==> src/rtl/cordic_seq_pkg.sv <==
// rtl/cordic_seq_pkg.sv - shared types and hyperbolic repeat helpers for the CORDIC iteration sequencer
package cordic_seq_pkg;

  typedef enum logic [1:0] {
    CIRC = 2'b00,
    LIN  = 2'b01,
    HYP  = 2'b10
  } coord_sys_e;

  typedef enum logic {
    SEQ_IDLE = 1'b0,
    SEQ_RUN  = 1'b1
  } seq_state_e;

  // Enough 3k+1 terms to cover any shift field up to 27 bits without overflow.
  localparam int unsigned HYP_REP_TERMS = 16;

  function automatic logic is_hyp_repeat(input int unsigned shift, input int unsigned max_shift);
    int unsigned k;
    logic hit;
    k   = 4;
    hit = 1'b0;
    for (int i = 0; i < HYP_REP_TERMS; i++) begin
      if (k <= max_shift && k == shift) hit = 1'b1;
      k = 3 * k + 1;
    end
    return hit;
  endfunction

  function automatic int unsigned hyp_step_count(input int unsigned n_iter, input int unsigned max_shift);
    int unsigned k;
    int unsigned count;
    k     = 4;
    count = n_iter;
    for (int i = 0; i < HYP_REP_TERMS; i++) begin
      if (k <= max_shift && k <= n_iter) count = count + 1;
      k = 3 * k + 1;
    end
    return count;
  endfunction

endpackage

==> src/rtl/cordic_iter_seq_timer.sv <==
// rtl/cordic_iter_seq_timer.sv - per-step phase counter producing the step strobe at the end of each window
module cordic_step_timer
  import cordic_seq_pkg::*;
#(
  parameter int STEP_CYCLES = 2
) (
  input  logic clk,
  input  logic rst,
  input  logic run,
  output logic step_en,
  output logic window_end
);

  localparam int PW = (STEP_CYCLES > 1) ? $clog2(STEP_CYCLES) : 1;
  localparam logic [PW-1:0] LAST_PHASE = PW'(STEP_CYCLES - 1);

  logic [PW-1:0] phase_q;

  // Phase sits at zero whenever the sequencer is idle, so every run starts a fresh window.
  always_ff @(posedge clk) begin
    if (rst || !run) begin
      phase_q <= '0;
    end else if (phase_q == LAST_PHASE) begin
      phase_q <= '0;
    end else begin
      phase_q <= phase_q + 1'b1;
    end
  end

  assign window_end = run && (phase_q == LAST_PHASE);
  assign step_en    = window_end;

endmodule

==> src/rtl/cordic_iter_seq.sv <==
// rtl/cordic_iter_seq.sv - CORDIC iteration sequencer: shift schedule, step strobe and start/busy/done/abort handshake
module cordic_iter_seq
  import cordic_seq_pkg::*;
#(
  parameter int ITER_W      = 6,
  parameter int STEP_CYCLES = 2
) (
  input  logic              clk,
  input  logic              rst,
  input  logic              start,
  input  logic              abort,
  input  logic [1:0]        coord_sys,
  input  logic [ITER_W-1:0] n_iter,
  output logic              busy,
  output logic              step_en,
  output logic [ITER_W-1:0] shift,
  output logic [ITER_W+1:0] iter_idx,
  output logic              repeat_flag,
  output logic              last,
  output logic              done
);

  localparam int CW = ITER_W + 2;
  localparam int unsigned MAX_SHIFT = (1 << ITER_W) - 1;

  seq_state_e        state_q, state_d;
  coord_sys_e        mode_q, mode_d;
  logic [CW-1:0]     total_q, total_d;
  logic [ITER_W-1:0] shift_q, shift_d;
  logic [CW-1:0]     iter_q, iter_d;
  logic              rf_q, rf_d;
  logic              done_q, done_d;

  logic window_end;
  logic final_step;
  logic rep_hit;

  cordic_step_timer #(
    .STEP_CYCLES(STEP_CYCLES)
  ) u_timer (
    .clk       (clk),
    .rst       (rst),
    .run       (busy),
    .step_en   (step_en),
    .window_end(window_end)
  );

  // The total step count is fixed at start, so "last" is just a compare against it.
  assign final_step = (iter_q == total_q - CW'(1));
  assign rep_hit    = is_hyp_repeat(32'(shift_q), MAX_SHIFT);

  always_comb begin
    state_d = state_q;
    mode_d  = mode_q;
    total_d = total_q;
    shift_d = shift_q;
    iter_d  = iter_q;
    rf_d    = rf_q;
    done_d  = 1'b0;
    case (state_q)
      SEQ_IDLE: begin
        if (start) begin
          if (n_iter != '0) begin
            state_d = SEQ_RUN;
            mode_d  = coord_sys[1] ? HYP : coord_sys_e'(coord_sys);
            total_d = coord_sys[1] ? CW'(hyp_step_count(32'(n_iter), MAX_SHIFT)) : CW'(n_iter);
            shift_d = coord_sys[1] ? ITER_W'(1) : '0;
            iter_d  = '0;
            rf_d    = 1'b0;
          end else begin
            done_d = 1'b1;
          end
        end
      end
      SEQ_RUN: begin
        if (abort) begin
          state_d = SEQ_IDLE;
          rf_d    = 1'b0;
        end else if (window_end) begin
          iter_d = iter_q + CW'(1);
          if (final_step) begin
            state_d = SEQ_IDLE;
            done_d  = 1'b1;
            rf_d    = 1'b0;
          end else if (mode_q == HYP && rep_hit && !rf_q) begin
            rf_d = 1'b1;
          end else begin
            shift_d = shift_q + ITER_W'(1);
            rf_d    = 1'b0;
          end
        end
      end
      default: state_d = SEQ_IDLE;
    endcase
  end

  always_ff @(posedge clk) begin
    if (rst) begin
      state_q <= SEQ_IDLE;
      mode_q  <= CIRC;
      total_q <= '0;
      shift_q <= '0;
      iter_q  <= '0;
      rf_q    <= 1'b0;
      done_q  <= 1'b0;
    end else begin
      state_q <= state_d;
      mode_q  <= mode_d;
      total_q <= total_d;
      shift_q <= shift_d;
      iter_q  <= iter_d;
      rf_q    <= rf_d;
      done_q  <= done_d;
    end
  end

  assign busy        = (state_q == SEQ_RUN);
  assign shift       = shift_q;
  assign iter_idx    = iter_q;
  assign repeat_flag = rf_q;
  assign last        = busy && final_step;
  assign done        = done_q;

endmodule

==> config.mk <==
export PLATFORM = asap7
export DESIGN_NAME = cordic_iter_seq
export DESIGN_NICKNAME = d
export VERILOG_FILES = /design/src/rtl/cordic_seq_pkg.sv /design/src/rtl/cordic_iter_seq_timer.sv /design/src/rtl/cordic_iter_seq.sv
export SDC_FILE = /design/constraint.sdc
export NUM_CORES = 1
export LEC_CHECK = 0
export BUFFER_PORTS_ARGS = -buffer_cell BUFx4_ASAP7_75t_R
export CORE_ASPECT_RATIO = 0.7
export CORE_UTILIZATION = 50
export CORNER = TC
export CTS_BUF_LIST = BUFx16f_ASAP7_75t_R
export CTS_CLUSTER_DIAMETER = 40
export CTS_CLUSTER_SIZE = 10
export DETAILED_ROUTE_END_ITERATION = 10
export PLACE_DENSITY = 0.82
export SLEW_MARGIN = 20
export SYNTH_ARGS = -nofsm -noshare
export SYNTH_HDL_FRONTEND = slang
export SYNTH_SLANG_ARGS = --single-unit
==> constraint.sdc <==
# times in ps, capacitances in fF
create_clock -name clk -period 450 [get_ports clk]
set_clock_uncertainty 5 [all_clocks]
set_input_delay 45 -clock clk [delete_from_list [all_inputs] [get_ports clk]]
set_output_delay 45 -clock clk [all_outputs]
set_load 10 [all_outputs]
# Word level (Yosys, flattened, before mapping)
# Index checks and enable logic that the tools add are counted.
[op_classes]
n_addsub = 7
order_cmp = 3
n_eq_ne = 12
muxes = 46
bitwise_logic = 1
reduce_logical = 13
[ops]
columns = ["op", "n"]
rows = [
  ["8-bit 2-to-1 mux", 13],
  ["6-bit 2-to-1 mux", 6],
  ["8-bit by 1-bit adder with 8-bit output, second input constant", 3],
  ["1-bit 2-to-1 mux", 20],
  ["8-bit one-hot mux with 2 select lines", 1],
  ["2-bit != test, second input constant", 6],
  ["6-bit one-hot mux with 2 select lines", 1],
  ["8-bit == test", 1],
  ["8-bit by 1-bit subtractor with 8-bit output, second input constant", 1],
  ["6-bit by 1-bit adder with 7-bit output, second input constant", 1],
  ["7-bit 2-to-1 mux", 1],
  ["6-bit by 1-bit adder with 6-bit output, second input constant", 1],
  ["3-bit by 6-bit == test with 1-bit output, first input constant", 1],
  ["4-bit by 6-bit == test with 1-bit output, first input constant", 1],
  ["6-bit == test, first input constant", 1],
  ["3-bit by 6-bit less-or-equal comparator with 1-bit output, first input constant", 1],
  ["4-bit by 6-bit less-or-equal comparator with 1-bit output, first input constant", 1],
  ["6-bit less-or-equal comparator, first input constant", 1],
  ["1-bit one-hot mux with 2 select lines", 3],
  ["3-bit AND reduction", 2],
  ["6-bit AND reduction", 1],
  ["6-bit nonzero test", 1],
  ["1-bit logical AND", 4],
  ["4-bit AND reduction", 1],
  ["8 further kinds", 9],
]
[totals]
regBits = 28
input_bits = 12
out_inout_bits = 19
wordCells = 90

# Longest topological paths before layout
# Gate-level depths: netlist of run 1.
[logic_depth]
word_depth = 13
mapped_depth = 11
mapped_depth_nobuf = 9

# Cells and area by module
# A second synthesis of run 1 with hierarchy kept.
[hier_totals]
cells_unflattened = 265
hier_area_um2 = 31.157
[by_module_without_submodules]
columns = ["module", "instances", "cells_per_inst", "area_each_um2", "seq_area_each_um2"]
rows = [
  ["cordic_iter_seq", 1, 259, 30.501, 7.582],
  ["cordic_step_timer", 1, 6, 0.656, 0.292],
]

# Least setup slack after synthesis of run 1
# OpenSTA, ideal clock, no wires.
[synth_timing]
path_kind = "reg-to-reg"
from = "register iter_q[6] (netlist: iter_idx[6])"
to = "register shift_q[4] (netlist: shift[4])"
setup_ps = 20.1
t_arrival_ps = 363.2
t_required_ps = 424.9
slack_ps = 61.7
stages_incl_launch_ff = 11
n_path_buf = 1
period_less_slack_ps = 388.3
path_cell_list = "DFFHQNx1 INVx1 AND5x1 OR3x1 AND4x2 NAND2x2 INVx4 OR3x1 BUFx6f AND2x2 OA31x2"
[synth_via]
elab_chain_len = 3
[synth_lines]
columns = ["element", "line_no", "text"]
rows = [
  ["start, declared", "cordic_iter_seq.sv:30", "logic [CW-1:0] iter_q, iter_d;"],
  ["start signal, assigned", "cordic_iter_seq.sv:111", "iter_q <= iter_d;"],
  ["8-bit == test", "cordic_iter_seq.sv:49", "assign final_step = (iter_q == total_q - CW'(1));"],
  ["2-bit != test (no source line)", "n/a", ""],
  ["6-bit AND reduction (no source line)", "n/a", ""],
  ["end signal, assigned", "cordic_iter_seq.sv:110", "shift_q <= shift_d;"],
  ["end, declared", "cordic_iter_seq.sv:29", "logic [ITER_W-1:0] shift_q, shift_d;"],
]
# Every way passes these cells.
# A chain may end at the register's enable or synchronous reset.

# Worst setup path after layout of run 1
[layout_timing]
from = "register total_q[0]"
to = "output last"
[layout_via]
elab_chain_len = 3
[layout_lines]
columns = ["element", "line_no", "text"]
rows = [
  ["start, declared", "cordic_iter_seq.sv:28", "logic [CW-1:0] total_q, total_d;"],
  ["start signal, assigned", "cordic_iter_seq.sv:109", "total_q <= total_d;"],
  ["8-bit by 1-bit subtractor with 8-bit output", "cordic_iter_seq.sv:49", ""],
  ["8-bit == test", "cordic_iter_seq.sv:49", ""],
  ["1-bit logical AND", "cordic_iter_seq.sv:121", "assign last = busy && final_step;"],
  ["end, declared", "cordic_iter_seq.sv:19", "output logic last,"],
]
# Every way passes these cells.

==> results.cfg, run 1 <==
[critical_path]
crit_chain = AND5x2 > AND5x1 > OR3x1 > AND4x2 > NAND2x2 > INVx4 > BUFx4
cp-end-kind = output pin
path_class = reg -> out
cp.depth = 7
crit_required_ps = 400
worstSetupStartpointType = flip-flop
worstPathArrival_ps = 332
ff2ff_path_depth = 9
path_buf_inv = 2
max_stage_delay_ps = 78
critPathTopFamily = simple AND/OR/NAND/NOR gates
crit_fanout = 7
cpMaxStageDelayCell = DFFHQNx1

[routing]
viasPerCell = 7.18
wl_per_cell_um = 1.74
final_antenna_net_count = 0
drt_iter0_drc = 63
drt_first_pass_iters = 4
drc = 0
vias = 2198
routed_wl_um = 532

[logic_synthesis]
yosysWarnings = 1
synth_area_leaders = DFFHQNx1, OR3x1, AO21x1
synthesis.nets = 250
synthArstFlopShare_pct = 0
synth.cell_area_um2 = 28.7
synthCells = 237
yosysTopAreaCellShare_pct = 27.5
synth-seq-cells = 27
synth_area_leader_cell = DFFHQNx1
synthDistinctLibCells = 41
yosysSeqAreaShare_pct = 27.5
syn_avg_cell_area_um2 = 0.121
synth_flop_cell = DFFHQNx1

[timing]
timing.fmax_mhz = 2620
fin_crit_ps = 382
fin_setup_tns_ps = 0
rsz0062_at_grt = false
post-route-period-util_pct = 84.9
hold_viol = 0
setup_violations = 0
finalMaxSlewViolations = 0
max-slew-margin-rel_pct = 67.3
max_slew.worst_pin.slew_ps = 105

[die]
fp.dieH_um = 8.34
die_x_um = 11.1
io_pins = 31
core_area_um2 = 56.0
initial_utilization_pct = 51.2
die_area_um2 = 92.1
rows = 23

[power_and_ir_drop]
pwr_density_cell_nw_per_um2 = 6320
irDropWorstVdd_mv = 3.05
leakagePower_nw = 31.3

[clocking]
cts_root_buf = BUFx16f
clock_latency_ps = 39
clkTransAtPathRegs_ps = 15
postCtsSetupBuffers = 0
hold_buffers = 0
post_cts_resized = 0
clk_path_buf_depth = 2
cts_tree = built
cts-buffers-inserted = 3
h-tree-depth = 1
clkSinkCount = 27

[placed_design]
place_hpwl_um = 418
gp_congestion = 0.533
io_buffers = 30

[grt]
grt_pass1_wl_um = 869
grt_pass1_vias = 1934
grt_use_total_pct = 7.12
grt-ovfl-total = 0
grt_max_degree = 17

[layout]
drive_above_1_share_pct = 33.8
nets = 274
utilization_pct = 59.5
final_cell_mix = BUFx4, INVx1, DFFHQNx1
area_growth_pct = 16.2
final_common_cell = BUFx4
fillers = 284
antenna_cells = 0

[worst_hold_path]
holdPathStages = 2
min_path_type = in -> reg

[job]
cap_violations = 0

[run_status]
status = completed
cells in the mapped netlist, types with 3 or more instances:
cell type and number:
AND2x2 10, AND4x1 3, OA21x2 6, XNOR2x2 7, XOR2x2 5, OAI21x1 11, BUFx2 6, AOI21x1 4
AO21x1 17, NAND2x1 13, OR2x2 7, OR3x1 19, OA211x2 7, DFFHQNx1 27, OAI22x1 5, OR4x1 6
INVx1 27, AND3x1 15, AO32x1 3, NOR2x1 11
flip-flops by register name, summed over array words and instances, names as in the netlist:
signal	flops
iter_idx	8
total_q	7
shift	6
mode_q	2
busy	1
done	1
repeat_flag	1
u_timer.phase_q	1
per-layer routing:
| metal | part of all wire, % | track usage (%) | wire [µm] |
|---|---|---|---|
| M2 | 42 | 17.4 | 225 |
| M3 | 45 | 13.1 | 241 |
| M4 | 9.6 | 2.78 | 51 |
| M5 | 2.4 | 1.23 | 13 |
| M6 | 0 | 0 | 0 |
| M7 | 0 | 0 | 0 |
power by group:
group	internal, W	total (W)	switching, W
Sequential	0.0000748	0.0000783	0.00000351
Combinational	0.0000208	0.0000441	0.0000232
Clock	0.0000614	0.0000880	0.0000266
cell type report:
type	count	area, µm²	share of cell area, %
timing repair buffer	31	3.15	9.45
sequential	27	7.87	23.6
multi-input combinational	169	18.3	55.1
inverter	29	1.33	3.98
clock buffer	4	1.28	3.85
tap	46	1.34	4.03
logic make-up after synthesis:
kind of cell               Yosys count  synth area share [%]
AOI/OAI and AO/OA                   60                  24.2
xor gates and xnor gates            13                  7.32
adders and majority gates            1                 0.712
buffers and inverters               41                  8.59
DFF                                 27                  27.5
and+or+nand+nor                     95                  31.7
stage by stage:
stage | total power [W] | std cells | setup slack, ps | cell area (µm²) | hold WS, ps
after floorplan | 0.000119 | 237 | 61.7 | 28.7 | 45.4
after CTS | 0.000211 | 306 | 70.6 | 33.3 | 27.5
after global placement | 0.000124 | 302 | 78.3 | 32.0 | 50.3
after detailed placement | 0.000124 | 302 | 73.9 | 32.0 | 50.4
after global routing | 0.000215 | 306 | 62.0 | 33.3 | 27.5
final | 0.000210 | 306 | 68.2 | 33.3 | 27.1
final timing paths:
check / start / endpoint / slack [ps]
max: total_q[0]$_SDFFE_PP0P_ / last / 68
min: rst / iter_idx[6]$_SDFFE_PP0P_ / 27
max reg2reg: total_q[0]$_SDFFE_PP0P_ / shift[4]$_SDFFE_PP0P_ / 74
min reg2reg: mode_q[1]$_SDFFE_PP0P_ / mode_q[1]$_SDFFE_PP0P_ / 51
(Power assumes the default switching activity.)
==> inputs of run 2 (changes only) <==
ABC_AREA = 1   (was unset)
PLACE_DENSITY = 0.84   (was 0.82)
clock period = 320 ps   (was 450 ps; I/O delays follow)
==> run 2 against run 1 <==
The run now ends with negative setup slack unresolved. Global-route usage up 0.57 points. Final area up 26%. Area after synthesis up 21%. Sequential share of layout area down 4.9 points. Highest routed layer unchanged.
==> results.cfg, run 2 <==
[grt]
grt_pass1_wl_mm = 1.06
grt_pass1_vias = 2360
grt_use_total_pct = 7.69
grt_max_degree = 17
grt-ovfl-total = 0

[timing]
timing.fmax_mhz = 2930
finalMaxSlewViolations = 0
max-slew-margin-rel_pct = 79.8
max_slew.worst_pin.slew_ps = 64.6
hold_viol = 0
fin_crit_ps = 341
rsz0062_at_grt = true
setup_violations = 3
fin_ws_ps = -21.4
post-route-period-util_pct = 107

[clocking]
clk_path_buf_depth = 2
clkSinkCount = 27
cts_tree = built
cts_root_buf = BUFx16f
cts-buffers-inserted = 3
clock_latency_ps = 38
h-tree-depth = 1
clkTransAtPathRegs_ps = 13
hold_buffers = 0

[layout]
largest_reg_flops = 8
area_growth_pct = 21.6
fillers = 346
nets = 370
final_cell_mix = INVx1, NAND2x1, NOR2x1, BUFx4, DFFHQNx1
final_common_cell = INVx1
seq_area_um2 = 7.87
multi_input_area_um2 = 23.8
antenna_cells = 0
utilization_pct = 63.0
drive_above_1_share_pct = 30.6
layoutNonFillerInstCount = 406

[critical_path]
path_buf_inv = 3
cp-end-kind = output pin
worstPathArrival_ps = 304
cpMaxStageDelayCell = DFFHQNx1
crit_fanout = 4
max_stage_delay_ps = 70
crit_chain = BUFx6f > XNOR2x2 > NAND2x1 > NAND2x1 > OAI21x1 > NOR2x1 > BUFx3 > NAND3x2 > NOR3x2 > BUFx6f
path_class = reg -> out
worstSetupStartpointType = flip-flop
crit_required_ps = 283
critPathTopFamily = buffers and inverters

[logic_synthesis]
synthAdderAreaFrac_pct = 0.590
synth_compound_area_share_pct = 25.2
yosysTopAreaCellShare_pct = 22.8
synthSimpleGateAreaFrac_pct = 38.1
synthArstFlopShare_pct = 0
synth_area_leaders = DFFHQNx1, NAND2x1, OAI21x1
yosysWarnings = 1
syn_avg_cell_area_um2 = 0.112
synth_commonest_cells = INVx1, NAND2x1, NOR2x1
synthCells = 310
synth_comb_area_leader = simple AND/OR/NAND/NOR gates
synth_flop_cell = DFFHQNx1
synthDistinctLibCells = 34
synth_most_common_cell = INVx1
synthXorXnorAreaFrac_pct = 3.71
synth-seq-cells = 27
synth.cell_area_um2 = 34.6
synth_area_leader_cell = DFFHQNx1
synthesis.nets = 323
yosysSeqAreaShare_pct = 22.8

[power_and_ir_drop]
leakagePower_nw = 38.7
irDropWorstVdd_mv = 5.81
pwr_density_cell_nw_per_um2 = 8210

[placed_design]
gp_congestion = 0.617
place_hpwl_um = 545
placed_cells = 398
io_buffers = 30

[die]
io_pins = 31
initial_utilization_pct = 51.8
rows = 25
fp.dieH_um = 8.96
die_area_um2 = 107
core_area_um2 = 66.7
die_x_um = 11.9

[routing]
drt_first_pass_iters = 3
vias = 2561
routed_wl_um = 643
drt_iter0_drc = 40
viasPerCell = 6.31
drc = 0
wl_per_cell_um = 1.58
final_antenna_net_count = 0

[run_status]
status = finished, violations left
violations = negative setup slack

[job]
cap_violations = 0

[worst_hold_path]
min_path_type = in -> reg
-- run 2: what timing repair did --
item | 4_1_cts | 5_1_grt
endpoints found under the setup margin | 1 | 7
setup buffers | 1 | 4
cloned | 0 | 0
gates resized for setup | 3 | 1
pin swaps | 1 | 2
-- run 2: report_power, final --
group / total [W] / leakage, nW / switching, W / internal [W]
clock: 0.000125 / 2.05 / 0.0000382 / 0.0000864
sequential: 0.000110 / 5.98 / 0.00000417 / 0.000106
combinational: 0.000110 / 30.7 / 0.0000672 / 0.0000428
-- run 2: stage by stage --
step	TNS, ps	power [W]	worst slack, ps	hold slack, ps	instance area [µm²]
4_1_cts	-22.3	0.000342	-22.3	19.1	41.7
2_1_floorplan	0	0.000199	0.0264	38.3	34.9
5_1_grt	-91.1	0.000352	-30.9	21.1	42.0
3_3_place_gp	0	0.000217	2.64	56.6	40.2
6_report	-24.3	0.000345	-21.4	20.3	42.0
3_5_place_dp	-1.28	0.000218	-0.718	55.8	40.2
-- run 2: final timing paths --
| check | slack [ps] | start | to | depth (start not counted) |
|---|---|---|---|---|
| max reg2reg | -2 | total_q[1]$_SDFFE_PP0P_ | shift[1]$_SDFFE_PP0P_ | 12 |
| max | -21 | total_q[1]$_SDFFE_PP0P_ | last | 10 |
| min reg2reg | 57 | iter_idx[7]$_SDFFE_PP0P_ | iter_idx[7]$_SDFFE_PP0P_ | 1 |
| min | 20 | rst | shift[5]$_SDFFE_PP0P_ | 2 |
-- run 2: cells by family after synthesis --
logic type	Yosys count
AOI/OAI and AO/OA	78
xor gates and xnor gates	8
adders and majority gates	1
buffers and inverters	64
DFF	27
and+or+nand+nor	132
-- run 2: layer usage --
layer / vias to the layer above / track usage, % / wire, µm
M3: 115 / 14.4 / 296
M2: 1354 / 19.5 / 263
M4: 13 / 2.50 / 70
M6: 0 / 0 / 0
M7: - / 0 / 0
M1: 1079 / - / -
M5: 0 / 0.928 / 12
-- run 2: layout make-up --
cell class	count	area share, %
multi-input combinational	219	56.5
sequential	27	18.7
timing repair buffer	51	12.0
inverter	55	6.18
tap	50	3.47
clock buffer	4	3.05
==> inputs of run 3 (changes only) <==
RECOVER_POWER = 100   (was unset)
==> run 3 against run 2 <==
The run still ends with negative setup slack unresolved. Clock power hardly changed. Sequential cell count did not move. Global-route usage stayed put. Count of clock-buffer cells in the layout unchanged. Setup slack about the same. Sequential power hardly changed. Critical path type unchanged. Critical endpoint unchanged. Largest power group unchanged.
==> results.cfg, run 3 (same netlist as run 2, synthesis figures left out) <==
[layout]
utilization_pct = 62.5
area_growth_pct = 20.6
final_cell_mix = INVx1, NAND2x1, NOR2x1
largest_reg_flops = 8
antenna_cells = 0
final_area_um2 = 41.7
drive_above_1_share_pct = 30.1
layoutNonFillerInstCount = 406
final_common_cell = INVx1
nets = 370
fillers = 358

[power_and_ir_drop]
irDropWorstVdd_mv = 5.81
power_w = 0.000344
combPwrFrac_pct = 31.7
pwr_density_cell_nw_per_um2 = 8260
net-switching-power_w = 0.000110
pwr-share-seq_pct = 32.1
switching_share_pct = 31.8
pwr-share-clk_pct = 36.2
p_int_w = 0.000235
leakagePower_nw = 37.7

[die]
core_area_um2 = 66.7
io_pins = 31
fp.dieH_um = 8.96
rows = 25
initial_utilization_pct = 51.8
die_area_um2 = 107
die_x_um = 11.9

[placed_design]
gp_congestion = 0.617
placed_cells = 398
place_hpwl_um = 545
io_buffers = 30
dpl_cell_area_um2 = 40.2

[clocking]
clkTransAtPathRegs_ps = 13
clock_latency_ps = 38
cts-buffers-inserted = 3
h-tree-depth = 1
cts_tree = built
clkSinkCount = 27
clk_path_buf_depth = 2
cts_root_buf = BUFx16f

[grt]
grt_pass1_vias = 2360
grt_max_degree = 17
grt-ovfl-total = 0
grt_use_total_pct = 7.69
grt_pass1_wl_mm = 1.06

[routing]
drt_iter0_drc = 40
viasPerCell = 6.31
final_antenna_net_count = 0
drt_first_pass_iters = 3
vias = 2560
drc = 0
routed_wl_um = 644
wl_per_cell_um = 1.59

[timing]
rsz0062_at_grt = true
max-slew-margin-rel_pct = 79.8
finalMaxSlewViolations = 0
max_slew.worst_pin.slew_ps = 64.6
fin_crit_ps = 341
setup_violations = 3
hold_viol = 0
timing.fmax_mhz = 2930
fin_ws_ps = -21.4
fin_setup_tns_ps = -24.3
post-route-period-util_pct = 107

[critical_path]
cp-end-kind = output pin
worstSetupStartpointType = flip-flop
crit_fanout = 4
crit_chain = BUFx6f > XNOR2x2 > NAND2x1 > NAND2x1 > OAI21x1 > NOR2x1 > BUFx3 > NAND3x2 > NOR3x2 > BUFx6f
max_stage_delay_ps = 70
cpMaxStageDelayCell = DFFHQNx1
worstPathArrival_ps = 304
path_class = reg -> out
crit_required_ps = 283

[worst_hold_path]
min_path_type = in -> reg

[job]
cap_violations = 0

[run_status]
status = finished, violations left
violations = negative setup slack
[run 3: changes by cell type in the layout (fill, tap and decap cells not counted)]
cell   previous run  this run
INVx2             5         3
INVx1            47        49
BUFx2             0        11
BUFx4            29        19
BUFx3            19        18
[run 3: final timing paths]
kind / slack, ps / to / cells after the start / from
worst min register to register: 54 / iter_idx[7]$_SDFFE_PP0P_ / 1 / iter_idx[7]$_SDFFE_PP0P_
worst max-delay path: -21 / last / 10 / total_q[1]$_SDFFE_PP0P_
worst min-delay path: 20 / shift[5]$_SDFFE_PP0P_ / 2 / rst
worst max register to register: -2 / shift[1]$_SDFFE_PP0P_ / 12 / total_q[1]$_SDFFE_PP0P_
[run 3: timing repair]
| item | 4_1_cts | 5_1_grt |
|---|---|---|
| gates resized for setup | 3 | 1 |
| endpoints found under the setup margin | 1 | 7 |
| pin swaps | 1 | 2 |
| setup buffers | 1 | 4 |
| hold buffers | 0 | 0 |
[run 3: routing by layer]
metal	track usage (%)	vias to the layer above	routed length, µm
M1	-	1079	-
M2	19.5	1353	264
M3	14.4	115	295
M4	2.50	13	70
M5	0.928	0	13
M6	0	0	0
M7	0	-	0
[run 3: per-stage QoR]
stage                     worst slack (ps)  hold slack (ps)
after CTS                            -22.3             19.1
after detailed placement            -0.718             55.8
final                                -21.4             20.3
after global placement                2.64             56.6
after floorplan                     0.0264             38.3
after global routing                 -30.9             21.1
[run 3: worst max-delay path: cells and delay by family, from the launching register on]
kind | cells | cell delay, ps
AOI/OAI and AO/OA | 1 | 9
xor gates and xnor gates | 1 | 35
buffers and inverters | 3 | 78
DFF | 1 | 70
and+or+nand+nor | 5 | 72
[run 3: power groups by stage]
stage	registers (W)	clock network [W]	logic [W]
final	0.000110	0.000125	0.000109
after floorplan	0.000112	0	0.0000866
after global routing	0.000111	0.000127	0.000114
after global placement	0.000113	0	0.000104
after detailed placement	0.000113	0	0.000105
after CTS	0.000111	0.000124	0.000107
[run 3: layout make-up]
class / count / area, µm² / area share (%)
clock buffers: 4 / 1.28 / 3.08
inverters: 55 / 2.57 / 6.16
multi-input cells: 219 / 23.8 / 57.0
flip-flops and latches: 27 / 7.87 / 18.9
well taps: 50 / 1.46 / 3.50
repair buffers: 51 / 4.75 / 11.4
